<file path="src/rtl/tick_pkg.sv">
// Shared definitions for the tick period meter slice.
//   - FSM state encoding (IDLE, MEASURE)
//   - default parameter values
//   - result-width helper, used by the meter and by its result interface
package tick_pkg;

  localparam logic [0:0] ST_IDLE    = 1'b0;
  localparam logic [0:0] ST_MEASURE = 1'b1;

  localparam int DEF_SYNC_STAGES = 2;
  localparam int DEF_MAX_COUNT   = 255;

  // Number of bits needed to hold max_count exactly.
  function automatic int period_cw(input int max_count);
    return $clog2(max_count + 1);
  endfunction

endpackage

</file>
<file path="src/rtl/tick_period_meter_if.sv">
// Result channel of the tick period meter (valid/ready).
//   period_out   measured period in clk cycles
//   period_ovf   qualifies period_out: the true gap exceeded the maximum count
//   period_valid result held until accepted
//   period_ready consumer accepts when valid & ready at a clk edge
//   missed       one-cycle pulse: an unaccepted result was overwritten
// master = meter (producer), slave = consumer.
interface tick_period_meter_if
  import tick_pkg::*;
#(
  parameter int CW = period_cw(DEF_MAX_COUNT)
) ();

  logic [CW-1:0] period_out;
  logic          period_ovf;
  logic          period_valid;
  logic          period_ready;
  logic          missed;

  modport master (
    output period_out,
    output period_ovf,
    output period_valid,
    output missed,
    input  period_ready
  );

  modport slave (
    input  period_out,
    input  period_ovf,
    input  period_valid,
    input  missed,
    output period_ready
  );

endinterface

</file>
<file path="src/rtl/tick_period_meter_sync_edge_det.sv">
// Synchronizer and rising-edge detector for an asynchronous tick line.
//   clk      in  clock, rising edge
//   reset_n  in  asynchronous active-low reset
//   event_i  in  raw tick line, asynchronous to clk
//   edge_o   out one-cycle pulse per rising edge seen at the synchronizer output
// A level held high yields exactly one pulse.
module sync_edge_det #(
  parameter int SYNC_STAGES = 2
) (
  input  logic clk,
  input  logic reset_n,
  input  logic event_i,
  output logic edge_o
);

  logic [SYNC_STAGES-1:0] sync_q;
  logic                   prev_q;

  always_ff @(posedge clk or negedge reset_n) begin
    if (!reset_n) begin
      sync_q <= '0;
      prev_q <= 1'b0;
    end else begin
      sync_q <= {sync_q[SYNC_STAGES-2:0], event_i};
      prev_q <= sync_q[SYNC_STAGES-1];
    end
  end

  assign edge_o = sync_q[SYNC_STAGES-1] & ~prev_q;

endmodule

</file>
<file path="src/rtl/tick_period_meter.sv">
// Tick period meter: counts clk cycles between consecutive rising edges of an
// external tick line and reports each period on a valid/ready channel.
//   clk       in   clock, rising edge
//   reset_n   in   asynchronous active-low reset
//   enable    in   measurement enable; low aborts the period in progress
//   event_in  in   tick line, asynchronous to clk
//   prd       master side of tick_period_meter_if (period_out, period_ovf,
//             period_valid, missed out; period_ready in)
// Periods longer than MAX_COUNT report MAX_COUNT with period_ovf set.
module tick_period_meter
  import tick_pkg::*;
#(
  parameter int MAX_COUNT   = DEF_MAX_COUNT,
  parameter int SYNC_STAGES = DEF_SYNC_STAGES
) (
  input  logic                clk,
  input  logic                reset_n,
  input  logic                enable,
  input  logic                event_in,
  tick_period_meter_if.master prd
);

  localparam int            CW    = period_cw(MAX_COUNT);
  localparam logic [CW-1:0] MAX_C = CW'(MAX_COUNT);

  // Saturating increment in CW bits: compares before adding, never wraps.
  function automatic logic [CW-1:0] sat_inc(input logic [CW-1:0] v);
    return (v == MAX_C) ? MAX_C : v + CW'(1);
  endfunction

  logic evt_edge;

  sync_edge_det #(
    .SYNC_STAGES(SYNC_STAGES)
  ) u_sync_edge_det (
    .clk     (clk),
    .reset_n (reset_n),
    .event_i (event_in),
    .edge_o  (evt_edge)
  );

  // ---- measurement FSM and counter ----
  logic [0:0]    state_q, state_d;
  logic [CW-1:0] cnt_q, cnt_d;
  logic          ovf_q, ovf_d;
  logic          new_res;

  always_comb begin
    state_d = state_q;
    cnt_d   = cnt_q;
    ovf_d   = ovf_q;
    new_res = 1'b0;
    case (state_q)
      ST_IDLE: begin
        cnt_d = '0;
        ovf_d = 1'b0;
        // The first edge only opens a period; it has nothing to report.
        if (evt_edge && enable) state_d = ST_MEASURE;
      end
      ST_MEASURE: begin
        if (!enable) begin
          state_d = ST_IDLE;
          cnt_d   = '0;
          ovf_d   = 1'b0;
        end else if (evt_edge) begin
          new_res = 1'b1;
          cnt_d   = '0;
          ovf_d   = 1'b0;
        end else begin
          cnt_d = sat_inc(cnt_q);
          // Once the counter sits at MAX_COUNT, counter+1 at the next edge
          // would exceed MAX_COUNT, so the flag is set on reaching it.
          ovf_d = (sat_inc(cnt_q) == MAX_C);
        end
      end
      default: state_d = ST_IDLE;
    endcase
  end

  always_ff @(posedge clk or negedge reset_n) begin
    if (!reset_n) begin
      state_q <= ST_IDLE;
      cnt_q   <= '0;
      ovf_q   <= 1'b0;
    end else begin
      state_q <= state_d;
      cnt_q   <= cnt_d;
      ovf_q   <= ovf_d;
    end
  end

  // ---- output register / handshake ----
  logic [CW-1:0] out_q, out_d;
  logic          oovf_q, oovf_d;
  logic          valid_q, valid_d;
  logic          missed_q, missed_d;

  always_comb begin
    out_d    = out_q;
    oovf_d   = oovf_q;
    valid_d  = valid_q;
    missed_d = 1'b0;
    if (new_res) begin
      // Result at the edge is counter+1, capped at MAX_COUNT.
      out_d    = sat_inc(cnt_q);
      oovf_d   = ovf_q;
      valid_d  = 1'b1;
      missed_d = valid_q & ~prd.period_ready;
    end else if (valid_q && prd.period_ready) begin
      valid_d = 1'b0;
    end
  end

  always_ff @(posedge clk or negedge reset_n) begin
    if (!reset_n) begin
      out_q    <= '0;
      oovf_q   <= 1'b0;
      valid_q  <= 1'b0;
      missed_q <= 1'b0;
    end else begin
      out_q    <= out_d;
      oovf_q   <= oovf_d;
      valid_q  <= valid_d;
      missed_q <= missed_d;
    end
  end

  assign prd.period_out   = out_q;
  assign prd.period_ovf   = oovf_q;
  assign prd.period_valid = valid_q;
  assign prd.missed       = missed_q;

endmodule

</file>
<file path="src/flat_wrapper.sv">
// flat-port wrapper written by rule: the top's interface ports become plain ports
module tick_period_meter_flat import tick_pkg::*;
#(
  parameter int MAX_COUNT   = DEF_MAX_COUNT,
  parameter int SYNC_STAGES = DEF_SYNC_STAGES
)
  (clk, reset_n, enable, event_in, prd_period_out, prd_period_ovf, prd_period_valid, prd_missed, prd_period_ready);
  tick_period_meter_if #(.CW((period_cw((255))))) prd_i ();
  input  logic clk;
  input  logic reset_n;
  input  logic enable;
  input  logic event_in;
  output wire logic [$bits(prd_i.period_out)-1:0] prd_period_out;
  output wire logic [$bits(prd_i.period_ovf)-1:0] prd_period_ovf;
  output wire logic [$bits(prd_i.period_valid)-1:0] prd_period_valid;
  output wire logic [$bits(prd_i.missed)-1:0] prd_missed;
  input wire logic [$bits(prd_i.period_ready)-1:0] prd_period_ready;
  assign prd_period_out = prd_i.period_out;
  assign prd_period_ovf = prd_i.period_ovf;
  assign prd_period_valid = prd_i.period_valid;
  assign prd_missed = prd_i.missed;
  assign prd_i.period_ready = prd_period_ready;
  tick_period_meter #(.MAX_COUNT(MAX_COUNT), .SYNC_STAGES(SYNC_STAGES)) u_core (.clk(clk), .reset_n(reset_n), .enable(enable), .event_in(event_in), .prd(prd_i));
endmodule
</file>
<file path="config.mk">
export PLATFORM = ihp-sg13g2
export DESIGN_NAME = tick_period_meter_flat
export DESIGN_NICKNAME = d
export VERILOG_FILES = /design/src/rtl/tick_pkg.sv /design/src/rtl/tick_period_meter_if.sv /design/src/rtl/tick_period_meter_sync_edge_det.sv /design/src/rtl/tick_period_meter.sv /design/src/flat_wrapper.sv
export SDC_FILE = /design/constraint.sdc
export NUM_CORES = 1
export LEC_CHECK = 0
export ABC_CLOCK_PERIOD_IN_PS = 1950
export BUFFER_PORTS_ARGS = -buffer_cell sg13g2_buf_2
export CELL_PAD_IN_SITES_DETAIL_PLACEMENT = 0
export CELL_PAD_IN_SITES_GLOBAL_PLACEMENT = 1
export CORE_AREA = 24 24 87 90
export DETAILED_ROUTE_END_ITERATION = 8
export DIE_AREA = 0 0 111 114
export GPL_TIMING_DRIVEN = 0
export HOLD_SLACK_MARGIN = 0.12
export PLACE_DENSITY_LB_ADDON = 0.08
export SYNTH_ARGS = -nofsm -noshare
export SYNTH_HDL_FRONTEND = slang
export SYNTH_SLANG_ARGS = --single-unit
</file>
<file path="constraint.sdc">
create_clock -name clk -period 1.95 [get_ports clk]
set_input_delay 0 -clock clk [delete_from_list [all_inputs] [get_ports clk]]
set_output_delay 0 -clock clk [all_outputs]
set_load 0.03 [all_outputs]
</file>
## After elaboration in Yosys (flattened, before gate mapping)

Index checks and enable logic that the tools add are counted.

| word-level totals | value |
|---|---|
| memories | 0 |
| ROM bits | 0 |
| bits in registers | 24 |
| latch bits | 0 |
| bits of input ports | 5 |
| bits in writable memories | 0 |

| operators by class | value |
|---|---|
| muxes and demuxes | 16 |
| equal/unequal tests | 2 |
| divide/modulo/power cells | 0 |
| $mul | 0 |
| magnitude comparators | 0 |
| shift-type cells | 0 |
| reductions and logical operators | 3 |
| $add $sub $neg | 1 |
| bitwise gates (word level) | 5 |

Operators with widths:

| cell | number |
|---|---|
| $mux 8 | 3 |
| $eq 8x8->1 const B | 2 |
| $pmux 8 s2 | 1 |
| $mux 1 | 10 |
| $add 8x1->8 const B | 1 |
| $pmux 1 s2 | 2 |
| $not 1->1 | 3 |
| $and 1x1->1 | 2 |
| $logic_and 1x1->1 | 2 |
| $reduce_bool 2->1 | 1 |

## Logic depth before layout (Yosys ltp)

Gate-level depths: netlist (run 1).

| depth | value |
|---|---|
| depth after elaboration | 6 |
| mapped depth | 5 |

## Modules after synthesis

A second synthesis (run 1) with hierarchy kept.

| unflattened totals | value |
|---|---|
| cell total of the unflattened synthesis | 95 |
| area, all modules | 1852.5 um^2 |

By module, submodules not included:

| module | seq. area each (um^2) | times used | area each (um^2) | cells an instance |
|---|---|---|---|---|
| tick_period_meter | 1028.8 | 1 | 1692.8 | 91 |
| sync_edge_det | 147.0 | 1 | 159.7 | 4 |

## Least setup slack after synthesis (run 1)

OpenSTA, ideal clock, no wires.

| path | value |
|---|---|
| path type | register to register |
| start | register u_core.cnt_q[0] |
| end | register u_core.out_q[6], in the netlist u_core.prd.period_out[6] |
| stages on the path, launching flop included | 5 |
| data required time | 1.826 ns |
| path slack | 1.111 ns |
| setup time | 0.124 ns |
| buffers on the path | 0 |
| arrival time | 0.715 ns |
| period minus slack after synthesis | 0.839 ns |
| cell sequence | dfrbpq_1 -> nand4_1 -> or4_1 -> o21ai_1 -> o21ai_1 |

| between the ends | value |
|---|---|
| word-level cells in the longest chain between the ends | 2 |
| elaborated cells on any way between the ends | 3 |
| classes of those cells | 1 x add/sub; 1 x eq/ne; 1 x mux |

Ends and longest elaborated chain:

| element | line | source |
|---|---|---|
| start: declaration | tick_period_meter.sv:44 | `logic [CW-1:0] cnt_q, cnt_d;` |
| start signal: assignment | tick_period_meter.sv:87 | `cnt_q <= cnt_d;` |
| $add 8x1->8 / $eq 8x8->1 (equally long branches) | tick_period_meter.sv:28 | `return (v == MAX_C) ? MAX_C : v + CW'(1);` |
| $mux 8 (*) | tick_period_meter.sv:28 |  |
| end signal: assignment | tick_period_meter.sv:121 | `out_q <= out_d;` |
| end: declaration | tick_period_meter.sv:93 | `logic [CW-1:0] out_q, out_d;` |

Mark *: on every way between the ends. The rest lies on a longest branch, timed or not.
A chain may end at the register's enable or synchronous reset.

## Worst setup path in the final report (run 1)

| path | value |
|---|---|
| start | register u_core.cnt_q[0] |
| end | register u_core.out_q[1], in the netlist u_core.prd.period_out[1] |

Same word-level chain as after synthesis.

==> impl_metrics.py, run 1 <==
metrics = {
    "detailed_routing": {
        "routed_via_density": 5.95,
        "wl_per_cell_um": 24.0,
        "firstDrtPassIters": 4,
        "final_antenna_net_count": 0,
        "vias": 678,
        "drt-metal2-wl_um": 1500,
        "drt_first_iter_violations": 26,
        "dr_wl_metal4_um": 16,
        "drt_wl_total_um": 2740,
        "wl_metal3_um": 1220,
        "drc": 0,
    },
    "timing": {
        "tns_ns": 0,
        "slew_viol_final": 0,
        "hold_viol_final": 0,
        "worst_pin_slew_ns": 0.232,
        "hold_slack_ns": 0.206,
        "rsz0062_at_grt": "false",
        "clock_skew_ns": 0.00406,
        "maxSlewHeadroom_pct": 90.7,
        "finalCritPeriodShare_pct": 50.2,
        "drv_fanout": 0,
        "max_freq_mhz": 1020,
        "fin_ws_ns": 0.971,
        "period_needed_ns": 0.979,
        "setup_violations": 0,
    },
    "placement": {
        "io_buffers": 15,
        "placed_cell_area_mm2": 0.00194,
        "gp_congestion": 0.487,
        "hpwl_um": 2130,
        "dp_slack_ns": 0.983,
    },
    "synth": {
        "synth-seq-cells": 24,
        "synth.distinct_cells": 23,
        "syn_area_mm2": 0.00176,
        "synth_nets": 89,
        "ys_warn_count": 1,
        "avgSynthCellArea_um2": 20.9,
        "syn_inst": 84,
        "seq_area_frac_synth_pct": 66.9,
    },
    "power_and_ir_drop": {
        "peakVddDrop_uv": 1930,
        "p_total_uw": 882,
        "power.leakage_nw": 120,
        "power_density_mw_per_mm2": 431,
    },
    "clocking": {
        "cts_setup_buffers": 0,
        "cts_resized": 0,
        "holdBufCountCts": 4,
        "cts-root-buf": "buf_2",
        "cts.clk_slew.worst_paths_ns": 0.06,
        "numCtsBuffers": 5,
        "clockBufferDepth": 2,
        "htree_levels": 2,
        "cts_tree": "done",
        "cts.sinks": 24,
        "clk_latency_ns": 0.20,
    },
    "grt": {
        "grt_max_degree": 9,
        "overflow": 0,
        "grt_use_total_pct": 3.34,
        "grt_antenna_before_repair": 0,
        "grt_pass1_vias": 695,
        "grt_pass1_wl_um": 4300,
    },
    "die": {
        "die_area_mm2": 0.0127,
        "io_pins": 16,
        "core_mm2": 0.00380,
        "start_util_pct": 46.2,
        "die_h_um": 114,
        "nWellTaps": 0,
        "die_w_um": 111,
        "placementRows": 16,
    },
    "min_path": {
        "hold_path.class": "reg2reg",
        "hold_depth": 0,
        "hold_path_end": "u_core.u_sync_edge_det.sync_q[1]",
        "hold_start": "u_core.u_sync_edge_det.sync_q[0]",
    },
    "finish": {
        "layout_commonest_cell": "dfrbpq_1",
        "antenna_cells": 0,
        "seqCellArea_mm2": 0.00118,
        "final_cell_mix": "dfrbpq_1, buf_2, a21oi_1, nor2_1, buf_1",
        "final_nets": 121,
        "multi_input_area_um2": 544,
        "design_area_mm2": 0.00205,
        "fill_cells": 207,
        "area_delta_synth_final_pct": 16.5,
        "final_layout_size_suffix_gt1_share_pct": 20.2,
    },
    "critical_path": {
        "cp.required_ns": 2.02,
        "path_cells": "nand4_1, or2_1, and2_1, o21ai_1",
        "cp_top_family": "simple AND/OR/NAND/NOR gates",
        "crit_path_top_delay_cell": "dfrbpq_1",
        "crit_fanout": 7,
        "r2r_slack_ns": 0.97,
        "r2r_start": "u_core.cnt_q[0]",
        "endpoint_kind": "flop",
        "rr_worst_depth": 4,
        "startpoint_type": "flop",
        "cp_data_arrival_time_ns": 1.05,
        "crit_type": "reg2reg",
        "slowest_delay_ns": 0.26,
        "cp-startpoint": "u_core.cnt_q[0]",
        "reg2reg_to": "u_core.prd.period_out[1]",
        "crit_buf_inv": 0,
    },
    "status": {
        "outcome": "completed",
    },
    "job": {
        "drv_cap": 0,
    },
}
-- flip-flops by register name (all words and copies together) (netlist names) --
signal / flops
u_core.prd.period_ovf: 1
u_core.cnt_q: 8
u_core.prd.period_out: 8
u_core.prd.period_valid: 1
u_core.state_q: 1
u_core.ovf_q: 1
u_core.u_sync_edge_det.prev_q: 1
u_core.prd.missed: 1
u_core.u_sync_edge_det.sync_q: 2
-- routing by layer --
layer	GRT usage [%]	vias up	share of wire, %
Metal3	5.63	4	45
Metal1	-	372	-
Metal5	0	-	0
Metal2	8.06	302	55
Metal4	0	0	0.58
-- through the flow --
step | cells | utilization [%]
3_3_place_gp | 99 | 49.8
6_report | 114 | 53.8
4_1_cts | 114 | 53.8
3_5_place_dp | 105 | 50.9
5_1_grt | 114 | 53.8
2_1_floorplan | 84 | -
-- worst reg2reg max path: stages, from the launching register on --
cell	delay [ns]
dfrbpq_1	0.26
nand4_1	0.21
or2_1	0.20
and2_1	0.10
o21ai_1	0.09
-- final cells by class --
type,count,area share (%)
timing repair buffer,25,12.0
buffer,3,1.24
sequential,24,57.4
multi-input combinational,55,26.6
inverter,2,0.532
clock buffer,5,2.22
-- kinds of logic after synthesis --
family          Yosys count  share of synthesized area, %
simple gates             32                          16.8
flops                    24                          66.9
compound gates           19                          10.2
buf+inv                   5                          2.07
mux                       3                          3.10
xor+xnor                  1                         0.826
-- report_power, final --
| group | switching (mW) | internal, mW | total (mW) |
|---|---|---|---|
| Clock | 0.0970 | 0.0514 | 0.149 |
| Combinational | 0.0282 | 0.0213 | 0.0496 |
| Sequential | 0.00552 | 0.678 | 0.684 |
-- how the worst max path moves through the flow --
stage,end,slack [ns],depth (start not counted)
final,u_core.prd.period_out[1],0.97,4
after global routing,u_core.prd.period_out[1],0.88,4
after CTS,u_core.prd.period_out[2],0.97,5
after detailed placement,u_core.prd.period_out[2],0.98,5
after global placement,u_core.prd.period_out[1],0.99,4
after floorplan,u_core.prd.period_out[6],1.11,4
-- cells in the mapped netlist (all sizes together) --
cell type | number | area share (%)
a21o | 2 | 1.4
and2 | 1 | 0.52
and4 | 1 | 0.83
nor2 | 8 | 3.3
mux2 | 3 | 3.1
a21oi | 11 | 5.7
nand2 | 5 | 2.1
o21ai | 6 | 3.1
nor3 | 1 | 0.52
inv | 2 | 0.62
and3 | 2 | 1.4
nand3b | 1 | 0.72
nor2b | 3 | 1.8
nand4 | 2 | 1.2
dfrbpq | 24 | 67
nand2b | 1 | 0.52
buf | 3 | 1.4
or4 | 1 | 0.83
or2 | 2 | 1.0
xnor2 | 1 | 0.83
nand3 | 4 | 2.1
(Power assumes the default switching activity.)
==> inputs of run 2 (changes only) <==
--- a/config.mk
+++ b/config.mk
@@ -5,13 +5,13 @@
 export SDC_FILE = /design/constraint.sdc
 export NUM_CORES = 1
 export LEC_CHECK = 0
-export ABC_CLOCK_PERIOD_IN_PS = 1950
+export ABC_CLOCK_PERIOD_IN_PS = 1000
 export BUFFER_PORTS_ARGS = -buffer_cell sg13g2_buf_2
 export CELL_PAD_IN_SITES_DETAIL_PLACEMENT = 0
 export CELL_PAD_IN_SITES_GLOBAL_PLACEMENT = 1
-export CORE_AREA = 24 24 87 90
+export CORE_MARGIN = 24
+export CORE_UTILIZATION = 45
 export DETAILED_ROUTE_END_ITERATION = 8
-export DIE_AREA = 0 0 111 114
 export GPL_TIMING_DRIVEN = 0
 export HOLD_SLACK_MARGIN = 0.12
 export PLACE_DENSITY_LB_ADDON = 0.08
==> constraint.sdc (replaced) <==
create_clock -name clk -period 1 [get_ports clk]
set_input_delay 0 -clock clk [delete_from_list [all_inputs] [get_ports clk]]
set_output_delay 0 -clock clk [all_outputs]
set_load 0.03 [all_outputs]
==> run 2 against run 1 <==
Clock power is 94% higher; clock skew is 0.0026 ns lower; first-iteration DRC count is 27% lower; critical path depth stayed put; global-route usage is 0.18 points higher; total power is 95% higher; combinational power is 93% higher; final cell count is 0.88% higher; sequential cell count stayed put; setup slack worse by 0.88 ns; utilization is 4.2 points higher; critical path type unchanged.
==> impl_metrics.py, run 2 (same netlist as run 1, synthesis figures left out) <==
metrics = {
    "status": {
        "outcome": "completed",
    },
    "critical_path": {
        "path_cells": "nand4_1, or4_1, o21ai_1, o21ai_1",
        "crit_path_top_delay_cell": "dfrbpq_2",
        "startpoint_type": "flop",
        "crit_type": "reg2reg",
        "cp_top_family": "simple AND/OR/NAND/NOR gates",
        "crit_buf_inv": 0,
        "r2r_slack_ns": 0.09,
        "endpoint_kind": "flop",
        "cp_data_arrival_time_ns": 1.00,
        "rr_worst_depth": 4,
        "cp_common_cell": "o21ai_1",
        "slowest_delay_ns": 0.23,
        "cp.required_ns": 1.08,
        "r2r_start": "u_core.cnt_q[1]",
        "reg2reg_to": "u_core.prd.period_out[6]",
        "cp-startpoint": "u_core.cnt_q[1]",
        "crit_fanout": 6,
    },
    "timing": {
        "maxSlewHeadroom_pct": 90.9,
        "tns_ns": 0,
        "clock_skew_ns": 0.00144,
        "rsz0062_at_grt": "false",
        "fin_ws_ns": 0.0861,
        "worst_pin_slew_ns": 0.228,
        "max_freq_mhz": 1090,
        "finalCritPeriodShare_pct": 91.4,
        "hold_viol_final": 0,
        "setup_violations": 0,
        "slew_viol_final": 0,
        "period_needed_ns": 0.914,
        "drv_fanout": 0,
    },
    "power_and_ir_drop": {
        "power_density_mw_per_mm2": 837,
        "power.leakage_nw": 103,
        "p_total_mw": 1.72,
        "peakVddDrop_uv": 2430,
    },
    "finish": {
        "antenna_cells": 0,
        "layout_commonest_cell": "buf_2",
        "final_cell_mix": "buf_2, dfrbpq_1, a21oi_1, nor2_1, buf_1",
        "finish.utilization_pct": 58.1,
        "fill_cells": 186,
        "finalNonFillerCells": 115,
        "final_nets": 122,
        "area_delta_synth_final_pct": 16.9,
        "final_layout_size_suffix_gt1_share_pct": 24.3,
    },
    "die": {
        "die_w_um": 110,
        "die_area_mm2": 0.0122,
        "start_util_pct": 49.6,
        "placementRows": 15,
        "die_h_um": 110,
        "core_mm2": 0.00354,
        "io_pins": 16,
        "nWellTaps": 0,
    },
    "detailed_routing": {
        "drt_first_iter_violations": 19,
        "wl_per_cell_um": 23.7,
        "vias": 670,
        "drt_wl_total_um": 2730,
        "routed_via_density": 5.83,
        "drc": 0,
        "final_antenna_net_count": 0,
        "firstDrtPassIters": 4,
    },
    "grt": {
        "grt_pass1_wl_um": 4620,
        "grt_use_total_pct": 3.52,
        "grt_pass1_vias": 753,
        "grt_antenna_before_repair": 0,
        "overflow": 0,
        "grt_max_degree": 9,
    },
    "clocking": {
        "clk_latency_ns": 0.20,
        "numCtsBuffers": 5,
        "cts.clk_slew.worst_paths_ns": 0.07,
        "cts-root-buf": "buf_2",
        "cts_tree": "done",
        "cts.sinks": 24,
        "htree_levels": 2,
        "clockBufferDepth": 2,
    },
    "placement": {
        "io_buffers": 15,
        "hpwl_um": 2090,
        "gp_congestion": 0.467,
        "dp_slack_ns": 0.0153,
        "dpl.cell_count": 105,
    },
    "min_path": {
        "hold_path.class": "in2async",
    },
    "job": {
        "drv_cap": 0,
    },
}
==> run 2: cell types whose count changed in the layout (fill, tap and decap cells not counted), sizes merged <==
| cell | before | now |
|---|---|---|
| buf | 29 | 31 |
| dlygate4sd3 | 4 | 3 |
==> run 2: worst max path at each step <==
stage	endpoint	slack (ns)	cells past startpoint
3_3_place_gp	u_core.prd.period_out[1]	0.07	4
5_1_grt	u_core.prd.period_out[2]	0.02	5
4_1_cts	u_core.prd.period_out[6]	0.02	4
3_5_place_dp	u_core.prd.period_out[0]	0.02	5
6_report	u_core.prd.period_out[6]	0.09	4
2_1_floorplan	u_core.prd.period_out[6]	0.16	4
==> run 2: area by class of cell <==
cell class	instances	area [um2]	area share, %
Sequential cell	24	1180	57.4
Timing Repair Buffer	26	247	12.0
Multi-Input combinational cell	55	546	26.6
Buffer	3	25.4	1.24
Inverter	2	10.9	0.530
Clock buffer	5	45.4	2.21
==> run 2: layer usage <==
metal | GRT usage, % | wire length (um)
Metal5 | 0 | 0
Metal4 | 0.0385 | 8
Metal3 | 5.51 | 1190
Metal2 | 8.94 | 1530
==> run 2: through the flow <==
stage / hold slack [ns] / cell area (um2)
3_5_place_dp: 0.0921 / 1940
5_1_grt: 0.123 / 2050
2_1_floorplan: 0.0322 / 1760
3_3_place_gp: 0.0921 / 1890
6_report: 0.120 / 2050
4_1_cts: 0.131 / 2040
==> run 2: power by group <==
group | switching [mW] | total [mW] | internal, mW
Combinational | 0.0554 | 0.0956 | 0.0402
Clock | 0.188 | 0.289 | 0.100
Sequential | 0.0102 | 1.33 | 1.32
==> run 2: worst register-to-register path: cells and delay by family, from the launching register on <==
family | cells | stage delay [ns]
simple gates | 2 | 0.40
flops | 1 | 0.23
compound gates | 2 | 0.17
==> run 2: what timing repair did <==
| item | in CTS | in global routing |
|---|---|---|
| setup endpoints to repair | 2 | 9 |
| pin swaps | 1 | 3 |
| setup buffers | 1 | 1 |
| resized for setup | 0 | 5 |
| hold endpoints to repair | 6 | 0 |
| hold buffers | 3 | 0 |
